===== src/rtl/uart_frm_rx.sv =====
// UART 8N1 receiver that packs three accepted bytes into a 24-bit config frame.
// Optional inter-byte timeout is enabled with `define FRM_TMO_EN.
module uart_frm_rx #(
  parameter int BAUD_DIV = 2604,
  parameter int TMO_BITS = 16
) (
  input  logic        clk,
  input  logic        rst_n,
  input  logic        RX,
  input  logic        clr_rdy,
  output logic [23:0] cfg_data,
  output logic        frm_rdy,
  output logic        ovr_err,
  output logic [1:0]  dbg_state
);

  localparam int CW = $clog2(BAUD_DIV + 1);
  localparam logic [CW-1:0] HALF = CW'(BAUD_DIV / 2);
  localparam logic [CW-1:0] FULL = CW'(BAUD_DIV);

  if (BAUD_DIV < 4 || TMO_BITS < 1) begin : g_bad_param
    $error("uart_frm_rx: BAUD_DIV must be >= 4 and TMO_BITS >= 1");
  end

  typedef enum logic [1:0] {IDLE, START, DATA, STOP} state_t;

  state_t         state, state_nxt;
  logic           rx_s1, rx_s2, rx_prev;
  logic           rx_fall;
  logic [CW-1:0]  baud_cnt;
  logic           expire;
  logic [2:0]     bit_idx;
  logic [7:0]     shreg;
  logic [1:0]     byte_cnt;
  logic [7:0]     hold0, hold1;
  logic           load_half, load_full, shift_en, byte_ok, frm_err;
  logic           frm_done;
  logic           tmo_hit;

  // rx_prev is one more stage so a start needs a genuine high-to-low edge;
  // this keeps a held-low line (break) from retriggering after its framing error.
  always_ff @(posedge clk or negedge rst_n) begin
    if (!rst_n) begin
      rx_s1   <= 1'b1;
      rx_s2   <= 1'b1;
      rx_prev <= 1'b1;
    end else begin
      rx_s1   <= RX;
      rx_s2   <= rx_s1;
      rx_prev <= rx_s2;
    end
  end

  assign rx_fall   = rx_prev & ~rx_s2;
  assign expire    = (baud_cnt == CW'(1));
  assign dbg_state = state;

  always_ff @(posedge clk or negedge rst_n) begin
    if (!rst_n) state <= IDLE;
    else        state <= state_nxt;
  end

  always_comb begin
    state_nxt = state;
    load_half = 1'b0;
    load_full = 1'b0;
    shift_en  = 1'b0;
    byte_ok   = 1'b0;
    frm_err   = 1'b0;
    case (state)
      IDLE: if (rx_fall) begin
        state_nxt = START;
        load_half = 1'b1;
      end
      START: if (expire) begin
        if (!rx_s2) begin
          state_nxt = DATA;
          load_full = 1'b1;
        end else begin
          state_nxt = IDLE;
        end
      end
      DATA: if (expire) begin
        shift_en  = 1'b1;
        load_full = 1'b1;
        if (bit_idx == 3'd7) state_nxt = STOP;
      end
      STOP: if (expire) begin
        state_nxt = IDLE;
        byte_ok   = rx_s2;
        frm_err   = ~rx_s2;
      end
      default: state_nxt = IDLE;
    endcase
  end

  always_ff @(posedge clk or negedge rst_n) begin
    if (!rst_n) begin
      baud_cnt <= '0;
      bit_idx  <= 3'd0;
      shreg    <= 8'h00;
    end else begin
      if (load_half)                            baud_cnt <= HALF;
      else if (load_full)                       baud_cnt <= FULL;
      else if (state != IDLE && baud_cnt != '0) baud_cnt <= baud_cnt - 1'b1;
      if (shift_en) begin
        shreg   <= {rx_s2, shreg[7:1]};
        bit_idx <= bit_idx + 1'b1;
      end
    end
  end

`ifdef FRM_TMO_EN
  localparam int TMO_CYC = TMO_BITS * BAUD_DIV;
  localparam int TW      = $clog2(TMO_CYC + 1);
  logic [TW-1:0] idle_cnt;

  assign tmo_hit = (state == IDLE) && (byte_cnt != 2'd0) && (idle_cnt == TW'(TMO_CYC - 1));

  always_ff @(posedge clk or negedge rst_n) begin
    if (!rst_n)                                           idle_cnt <= '0;
    else if (state != IDLE || byte_cnt == 2'd0 || tmo_hit) idle_cnt <= '0;
    else                                                  idle_cnt <= idle_cnt + 1'b1;
  end
`else
  assign tmo_hit = 1'b0;
`endif

  assign frm_done = byte_ok && (byte_cnt == 2'd2);

  always_ff @(posedge clk or negedge rst_n) begin
    if (!rst_n) begin
      byte_cnt <= 2'd0;
      hold0    <= 8'h00;
      hold1    <= 8'h00;
    end else if (frm_err || tmo_hit) begin
      byte_cnt <= 2'd0;
    end else if (byte_ok) begin
      case (byte_cnt)
        2'd0:    begin hold0 <= shreg; byte_cnt <= 2'd1; end
        2'd1:    begin hold1 <= shreg; byte_cnt <= 2'd2; end
        default: byte_cnt <= 2'd0;
      endcase
    end
  end

  // A completing frame beats a simultaneous clr_rdy; cfg_data only moves on accept.
  always_ff @(posedge clk or negedge rst_n) begin
    if (!rst_n) begin
      cfg_data <= 24'h000000;
      frm_rdy  <= 1'b0;
      ovr_err  <= 1'b0;
    end else begin
      ovr_err <= 1'b0;
      if (frm_done) begin
        if (!frm_rdy || clr_rdy) begin
          cfg_data <= {hold0, hold1, shreg};
          frm_rdy  <= 1'b1;
        end else begin
          ovr_err <= 1'b1;
        end
      end else if (clr_rdy) begin
        frm_rdy <= 1'b0;
      end
    end
  end

endmodule


===== config.mk =====
export PLATFORM = asap7
export DESIGN_NAME = uart_frm_rx
export DESIGN_NICKNAME = d
export VERILOG_FILES = /design/src/rtl/uart_frm_rx.sv
export SDC_FILE = /design/constraint.sdc
export NUM_CORES = 1
export LEC_CHECK = 0
export ABC_CLOCK_PERIOD_IN_PS = 490
export BUFFER_PORTS_ARGS = -buffer_cell BUFx2_ASAP7_75t_R
export CAP_MARGIN = 0
export CORE_ASPECT_RATIO = 1.25
export CORE_MARGIN = 1
export CORE_UTILIZATION = 39
export CORNER = TC
export CTS_CLUSTER_SIZE = 30
export DETAILED_ROUTE_END_ITERATION = 12
export PLACE_DENSITY_LB_ADDON = 0.1
export SYNTH_ARGS = -nofsm -noshare
export SYNTH_HDL_FRONTEND = slang
export SYNTH_SLANG_ARGS = --single-unit

===== constraint.sdc =====
# times in ps, capacitances in fF
create_clock -name clk -period 490 [get_ports clk]
set_input_delay 49 -clock clk [delete_from_list [all_inputs] [get_ports clk]]
set_output_delay 49 -clock clk [all_outputs]
set_load 1 [all_outputs]

======== After elaboration in Yosys (flattened, before gate mapping) ========
Cells that the tools add are included.
word-level totals
  bits of input ports ..................... 4
  register bits ........................... 72
  word-level logic and storage cells ...... 76
cells by class
  eq/ne operators ......................... 13
  reductions and logical operators ........ 16
  muxes and demuxes ....................... 29
  bitwise logic cells ..................... 3
  add/sub/neg operators ................... 2
operators with widths
  kind                     count
  $mux W12                 3
  $mux W2                  8
  $mux W1                  15
  $eq A12 B1 Y1 const B    1
  $reduce_bool A12 Y1      1
  $sub A12 B1 Y12 const B  1
  $ne A2 B2 Y1 const B     5
  $pmux W2 S4              1
  $eq A2 B2 Y1 const B     3
  $reduce_and A3 Y1        2
  $reduce_bool A2 Y1       3
  $reduce_and A5 Y1        1
  $eq A2 B1 Y1 const B     2
  $logic_not A2 Y1         2
  $pmux W2 S2              1
  $reduce_and A2 Y1        2
  $add A3 B1 Y3 const B    1
  $eq A3 B3 Y1 const B     1
  $reduce_bool A3 Y1       1
  $logic_and A1 B1 Y1      2
  $ne A2 B1 Y1 const B     1
  $not A1 Y1               2
  $pmux W1 S2              1
  $and A1 B1 Y1            1
  2 further kinds          2

======== Longest topological paths before layout ========
Gate-level depths: netlist of the first run.
  depth in word-level cells ............... 6
  mapped depth ............................ 7
  depth with buffers taken out ............ 5

======== Worst setup path after synthesis of the first run ========
OpenSTA, ideal clock, no wires.
  kind .................................... register -> register
  from .................................... register baud_cnt[4]
  to ...................................... register ovr_err
  library setup time ...................... 22.8 ps
  arrival ................................. 268.2 ps
  period minus slack after synthesis ...... 291.0 ps
  stages on the path, launching flop included .. 6
  setup slack ............................. 199.0 ps
  required time ........................... 467.2 ps
  cells stage by stage .................... DFFASRHQNx1 > AND4x2 > AND3x1 > AND4x2 > BUFx6f > AND5x2
on the way
  word-level cells in the longest chain between the ends .. 5
RTL lines
  item                    line  text
  start, declared         30    logic [CW-1:0] baud_cnt;
  start signal, assigned  105   else if (state != IDLE && baud_cnt != '0) baud_cnt <= baud_cnt - 1'b1;
  $eq A12 B1 Y1           55    assign expire = (baud_cnt == CW'(1));
  $mux W1                 88    STOP: if (expire) begin
  $mux W1                 70    case (state)
  $logic_and A1 B1 Y1     129   assign frm_done = byte_ok && (byte_cnt == 2'd2);
  $mux W1                 155   if (frm_done) begin
  end signal, assigned    152   ovr_err <= 1'b0;
  end signal, assigned    154   ovr_err <= 1'b0;
  end signal, assigned    160   ovr_err <= 1'b1;
  end, declared           13    output logic ovr_err,
No other way between the ends.
A chain may end at the register's enable or synchronous reset.

======== Worst setup path after layout of the first run ========
  from .................................... register baud_cnt[4]
  to ...................................... register cfg_data[1]
on the way
  word-level cells in the longest chain between the ends .. 5
RTL lines
  item                                line  text
  $eq A12 B1 Y1                       55
  $mux W1                             88
  $mux W1                             70
  $logic_and A1 B1 Y1                 129
  $reduce_and A2 Y1 (no source line)  -
  end signal, assigned                157   cfg_data <= {hold0, hold1, shreg};
  end, declared                       11    output logic [23:0] cfg_data,
No other way between the ends.

==> metrics.cfg, run 1 <==
[synthesis]
syn_avg_cell_area_um2=0.160
syn_inst=319
ys_seq_elements=72
seq_area_frac_synth_pct=53.6
async_flop_share_pct=100
synth_ff_type=DFFASRHQNx1
synthDistinctLibCells=31
ys_warn_count=1
netlist_area_um2=50.9

[pwr]
ir_worst_vdd_uv=1690
p_leak_nw=43.6
power.density_nw_per_um2=6190
p_total_uw=369

[global_route]
grt_pass1_vias=3009
grt_pass1_wl_um=1450
grt_max_degree=49
gr-usage-all-layers_pct=6.35
overflow=0

[critical_path]
worst-path-max-fanout=26
cp-start-kind=flop
crit_path_end_kind=flop
arrival_ps=408
crit_required_ps=531
crit_type=reg2reg

[routing]
num_vias=3148
wl_per_cell_um=1.70
drtAntennaViolNets=0
drc=0
m3WireLength_um=481
first_pass_iters=4
wl_m4_um=41
wl_um=881
via_per_inst=6.08
wl_m2_um=324
drt_iter0_drc=98

[cells_and_area]
drive_gt1_share_pct=23.1
nFillCells=669
layout.nets=423
antenna_cells=0
final_cell_mix=DFFASRHQNx1, TIEHIx1, AOI21x1
final_area_um2=59.6
area_growth_pct=17.2

[sta]
worst_pin_slew_ps=234
tns_ps=0
whs_ps=13.7
drv_slew=0
relSlewSlack_pct=27.0
rsz0062_at_grt=false
skew_ps=3.96
hold_violations=0
fmax_mhz=2720
layout_min_cycle_time_ps=367
post-route-period-util_pct=74.9
setup_viol=0

[worst_hold_path]
hold_class=in2reg

[clocking]
clk_latency_ps=62
clk_pin_slew_ps=22
cts_buffers=9
cts_tree=built
cts.sinks=72
clockBufferDepth=2
cts_max_level=3
clockRootBuffer=BUFx4

[placed_design]
placed_area_um2=57.5
globalplace.congestion=0.525
hpwlAfterDp_um=628
portBuffers=31

[die]
die_y_um=14.8
pin_count=32
die_w_um=12.2
die_area_um2=180
core-area_um2=129
rows=47
start_util_pct=39.5

[status]
status=completed

[flow_run]
cap_violations=0

-- logic make-up (layout without fill, tap and decap cells) --
group | count (synthesis) | in the layout | share of synthesized area, %
other cells | 1 | 72 | 0.0859
simple gates | 100 | 100 | 19.1
flops | 72 | 72 | 53.6
buf+inv | 59 | 93 | 6.79
compound gates | 80 | 80 | 18.2
xor+xnor | 7 | 7 | 2.21
-- timing repair --
action	CTS	global route
setup endpoints to repair	0	0
endpoints found under the hold margin	1	0
gates resized for setup	0	0
hold buffers	2	0
setup buffers	0	0
-- Yosys cell counts, types with 5 or more instances --
cell type	instances	area share (%)
AO21x1	6	1.0
AOI21x1	50	11
AND4x2	5	1.1
DFFASRHQNx1	72	54
OA21x2	10	2.0
AND3x1	43	7.4
AND2x2	21	3.6
BUFx2	9	1.3
INVx1	42	3.6
OR3x1	5	0.86
BUFx6f	5	1.4
NAND2x1	8	1.4
-- sequential cells by signal (all words and copies together), names as in the netlist --
name and cells:
dbg_state 2, shreg 8, cfg_data 24, rx_prev 1, hold1 8, bit_idx 3, hold0 8, rx_s2 1
byte_cnt 2, rx_s1 1, baud_cnt 12, frm_rdy 1, ovr_err 1
-- metal layers --
layer	vias up	global-route usage (%)	part of all wire (%)
M6	0	0	0
M4	32	1.26	4.7
M2	1817	12.5	37
M1	1208	-	-
M7	-	0	0
M5	0	2.95	3.7
M3	91	14.1	55
-- report_power, final --
group / leakage, nW / switching, mW / total [mW] / internal [mW]
clock: 2.48 / 0.0578 / 0.129 / 0.0713
sequential: 12.3 / 0.0186 / 0.163 / 0.144
combinational: 28.8 / 0.0428 / 0.0773 / 0.0345
-- final timing paths --
| path | from | cells past startpoint | end | slack (ps) |
|---|---|---|---|---|
| max | baud_cnt[4]$_DFFE_PN0P_ | 5 | cfg_data[1]$_DFFE_PN0P_ | 123 |
| min | clr_rdy | 3 | frm_rdy$_DFFE_PN0P_ | 14 |
| min in group asynchronous | rst_n | 1 | bit_idx[1]$_DFFE_PN0P_ | 27 |
| max reg2reg | baud_cnt[4]$_DFFE_PN0P_ | 5 | cfg_data[1]$_DFFE_PN0P_ | 123 |
| max in group asynchronous | rst_n | 2 | cfg_data[3]$_DFFE_PN0P_ | 331 |
| min reg2reg | rx_s1$_DFF_PN1_ | 1 | rx_s2$_DFF_PN1_ | 46 |
-- cell type report --
class / instances / area (um^2) / share of cell area (%)
clock buffers: 15 / 1.90 / 3.18
clock inverters: 1 / 0.0729 / 0.122
inverters: 43 / 1.90 / 3.18
multi-input cells: 187 / 20.1 / 33.7
flip-flops and latches: 72 / 27.3 / 45.8
well taps: 94 / 2.74 / 4.60
tie cells: 72 / 3.15 / 5.28
repair buffers: 34 / 2.49 / 4.18
-- critical path: stages, from the launching register on --
cell and delay [ps]:
DFFASRHQNx1 79, AND4x2 55, AND3x1 29, AND4x2 79, NAND2x2 59, AOI21x1 26
-- through the flow --
step / cells / util [%] / setup slack, ps
2_1_floorplan: 390 / - / 199
3_3_place_gp: 500 / 44.7 / 132
3_5_place_dp: 500 / 44.7 / 128
4_1_cts: 518 / 46.3 / 127
5_1_grt: 518 / 46.3 / 108
6_report: 518 / 46.3 / 123
Note: power is estimated with default switching activity, not from simulation.
==> run 2: changes to the inputs <==
Settings changed: ABC_CLOCK_PERIOD_IN_PS 490 to 372.
Clock period 490 ps to 372 ps, I/O delays scaled along.
==> metrics.cfg, run 2 (same netlist as run 1, synthesis figures left out) <==
[status]
status=completed

[sta]
rsz0062_at_grt=false
layout_min_cycle_time_ps=333
fmax_mhz=3010
skew_ps=4.14
hold_violations=0
relSlewSlack_pct=43.4
worst_pin_slew_ps=181
drv_slew=0
fin_ws_ps=39.2
setup_viol=0
tns_ps=0
post-route-period-util_pct=89.5

[critical_path]
crit_type=reg2reg
regToRegEndpoint=cfg_data[17]$_DFFE_PN0P_
crit_required_ps=413
crit_top_cell=AND4x2
worst-path-max-fanout=24
critPathCapture=cfg_data[17]$_DFFE_PN0P_
r2r-start=baud_cnt[4]$_DFFE_PN0P_
cp.depth=5
cp-startpoint=baud_cnt[4]$_DFFE_PN0P_
crit_buf_inv=0
critPathTopFamily=simple AND/OR/NAND/NOR gates
rrSetupSlack_ps=39
reg2reg_depth=5
crit_chain=AND4x2 -> AND3x1 -> AND4x2 -> NAND2x2 -> AOI21x1
arrival_ps=374
crit_path_end_kind=flop
cp-start-kind=flop
crit_slowest_cell=DFFASRHQNx1
critPathMaxStageDelay_ps=78

[cells_and_area]
regMostFlops=cfg_data
layout.nets=429
seq_area_um2=27.3
nFillCells=715
antenna_cells=0
final_cell_mix=DFFASRHQNx1, TIEHIx1, AOI21x1
largestRegisters=cfg_data x24, baud_cnt x12
fin_cells=521
drive_gt1_share_pct=23.7
multi_input_area_um2=20.1
area_growth_pct=17.6
largest_reg_flops=24

[clocking]
clk_latency_ps=62
clk_pin_slew_ps=22
cts.sinks=72
cts_buffers=9
clockRootBuffer=BUFx4
cts_max_level=3
cts_resized=0
clockBufferDepth=2
cts_tree=built

[placed_design]
portBuffers=31
place_ws_ps=47.2
placed_cells=505
globalplace.congestion=0.532
hpwlAfterDp_um=652

[global_route]
grt_pass1_vias=2988
overflow=0
grt_pass1_wl_um=1490
grt_max_degree=39
gr-usage-all-layers_pct=6.54

[routing]
wl_m4_um=54
m3WireLength_um=490
wl_per_cell_um=1.72
drt_iter0_drc=88
drc=0
num_vias=3129
drtAntennaViolNets=0
first_pass_iters=4
wl_m2_um=323
wl_um=896
via_per_inst=6.01

[flow_run]
cap_violations=0

[die]
pin_count=32
rows=47
core-area_um2=129
die_w_um=12.2
die_y_um=14.8
start_util_pct=39.5
die_area_um2=180

[pwr]
power.density_nw_per_um2=7810
p_leak_nw=44.3
p_total_uw=467
ir_worst_vdd_uv=2480

[worst_hold_path]
hold_class=in2async

## run 2: cell types whose count changed in the layout (fill, tap and decap cells not counted)
cell    before  now
BUFx8        4    2
BUFx2       34   35
BUFx6f       0    2
INVx3        1    0
BUFx3        1    4
## run 2: how the worst min path moves through the flow
stage                     start                       to  slack [ps]  cells past startpoint
after floorplan           rst_n        rx_prev$_DFF_PN1_          11                      0
after CTS                 rst_n  cfg_data[7]$_DFFE_PN0P_           4                      1
final                     rst_n  cfg_data[7]$_DFFE_PN0P_         0.1                      1
after global placement       RX          rx_s1$_DFF_PN1_          43                      1
after global routing      rst_n  cfg_data[7]$_DFFE_PN0P_           2                      1
after detailed placement     RX          rx_s1$_DFF_PN1_          43                      1
## run 2: metal layers
layer	track usage [%]	part of all wire (%)
M5	2.10	3.1
M4	1.88	6.0
M2	13.5	36
M6	0	0
M7	0	0
M3	14.3	55
## run 2: cell type report
type,instances,area share [%]
timing repair buffer,40,5.21
sequential,72,45.6
tap,94,4.58
clock buffer,13,2.58
tie,72,5.26
multi-input combinational,187,33.6
inverter,43,3.17
## run 2: where the power goes
group | switching [mW] | total [mW] | internal, mW
clock network | 0.0722 | 0.147 | 0.0752
registers | 0.0246 | 0.215 | 0.190
logic | 0.0570 | 0.105 | 0.0478
total | 0.154 | 0.467 | 0.313
## run 2: what timing repair did
item                      in CTS  in global routing
hold endpoints to repair       2                  0
setup buffers                  0                  0
hold buffers                   3                  0
## run 2: through the flow
step	instance area (um^2)	hold WS [ps]	util (%)
global placement	58.1	42.6	45.1
detailed placement	58.1	42.7	45.1
global route	59.9	1.84	46.5
CTS	59.9	3.51	46.5
finish	59.9	0.120	46.5
floorplan	54.0	10.5	-
==> run 3: changes to the inputs <==
Settings changed: RECOVER_POWER from default to 50.
==> metrics.cfg, run 3 (same netlist as run 1, synthesis figures left out) <==
[die]
die_y_um=14.8
start_util_pct=39.5
core-area_um2=129
pin_count=32
rows=47
die_area_um2=180
die_w_um=12.2

[cells_and_area]
drive_gt1_share_pct=23.7
final_area_um2=59.8
area_growth_pct=17.4
largest_reg_flops=24
multi_input_area_um2=20.1
final_cell_mix=DFFASRHQNx1, TIEHIx1, AOI21x1
fin_cells=521
largestRegisters=cfg_data x24, baud_cnt x12
nFillCells=716
seq_area_um2=27.3
layout.nets=429
fin_util_pct=46.4
regMostFlops=cfg_data
antenna_cells=0

[critical_path]
crit_buf_inv=0
critPathTopFamily=simple AND/OR/NAND/NOR gates
crit_chain=AND4x2 -> AND3x1 -> AND4x2 -> NAND2x2 -> AOI21x1
crit_slowest_cell=DFFASRHQNx1
cp-start-kind=flop
crit_required_ps=413
crit_type=reg2reg
arrival_ps=374
crit_path_end_kind=flop
critPathMaxStageDelay_ps=78
crit_top_cell=AND4x2
worst-path-max-fanout=24

[sta]
tns_ps=0
post-route-period-util_pct=89.5
relSlewSlack_pct=44.6
whs_ps=-0.957
fin_ws_ps=39.1
hold_violations=1
skew_ps=4.21
fmax_mhz=3000
rsz0062_at_grt=false
worst_pin_slew_ps=177
layout_min_cycle_time_ps=333
drv_slew=0
setup_viol=0

[clocking]
clk_latency_ps=62
cts_tree=built
clockRootBuffer=BUFx4
cts_max_level=3
clk_pin_slew_ps=22
cts.sinks=72
cts_resized=0
clockBufferDepth=2
cts_buffers=9

[pwr]
p_int_uw=313
clkPwrFrac_pct=31.6
power_switching_uw=154
switching_share_pct=33.0
seqPwrFrac_pct=46.0
power_frac_comb_pct=22.4
ir_worst_vdd_uv=2470
power.density_nw_per_um2=7810
p_leak_nw=44.2
p_total_uw=467

[flow_run]
cap_violations=0

[routing]
num_vias=3141
drc=0
first_pass_iters=4
drtAntennaViolNets=0
drt_iter0_drc=94
via_per_inst=6.03
wl_um=897
wl_per_cell_um=1.72

[placed_design]
globalplace.congestion=0.532
place_ws_ps=47.2
hpwlAfterDp_um=652
portBuffers=31
placed_cells=505
placed_area_um2=58.1

[global_route]
overflow=0
grt_pass1_wl_um=1490
grt_max_degree=39
grt_pass1_vias=2988
gr-usage-all-layers_pct=6.54

[status]
status=complete, but fails checks
violations=hold timing

[worst_hold_path]
hold_class=in2async

## run 3: changes by cell type in the layout (fill, tap and decap cells not counted)
cell    previous run  this run
BUFx2             35        36
BUFx6f             2         1
## run 3: layout make-up
class	count	area share, %
clock buffers	13	2.59
tie cells	72	5.27
inverters	43	3.17
flip-flops and latches	72	45.7
multi-input cells	187	33.6
repair buffers	40	5.10
well taps	94	4.59
## run 3: power by group through the flow
| stage | Sequential, mW | Combinational [mW] | Clock (mW) |
|---|---|---|---|
| after floorplan | 0.213 | 0.0954 | 0 |
| after global placement | 0.220 | 0.104 | 0 |
| after detailed placement | 0.220 | 0.105 | 0 |
| after CTS | 0.215 | 0.106 | 0.151 |
| after global routing | 0.217 | 0.111 | 0.158 |
| final | 0.215 | 0.105 | 0.147 |
## run 3: layer usage
layer  wire length (um)  global-route usage (%)
M3                  490                    14.3
M2                  328                    13.5
M7                    0                       0
M5                   27                    2.10
M4                   50                    1.88
M6                    0                       0
## run 3: worst paths after layout
check / startpoint / endpoint / slack [ps] / cells after the start
max in group asynchronous: rst_n / shreg[3]$_DFFE_PN0P_ / 232 / 2
setup reg to reg: baud_cnt[4]$_DFFE_PN0P_ / cfg_data[17]$_DFFE_PN0P_ / 39 / 5
setup / recovery: baud_cnt[4]$_DFFE_PN0P_ / cfg_data[17]$_DFFE_PN0P_ / 39 / 5
min in group clk: RX / rx_s1$_DFF_PN1_ / 8 / 3
hold reg to reg: rx_s1$_DFF_PN1_ / rx_s2$_DFF_PN1_ / 47 / 1
hold / removal: rst_n / cfg_data[7]$_DFFE_PN0P_ / -1 / 1
## run 3: what timing repair did
item                       CTS  global route
hold endpoints to repair     2             0
setup buffers                0             0
setup endpoints to repair    0             0
hold buffers                 3             0
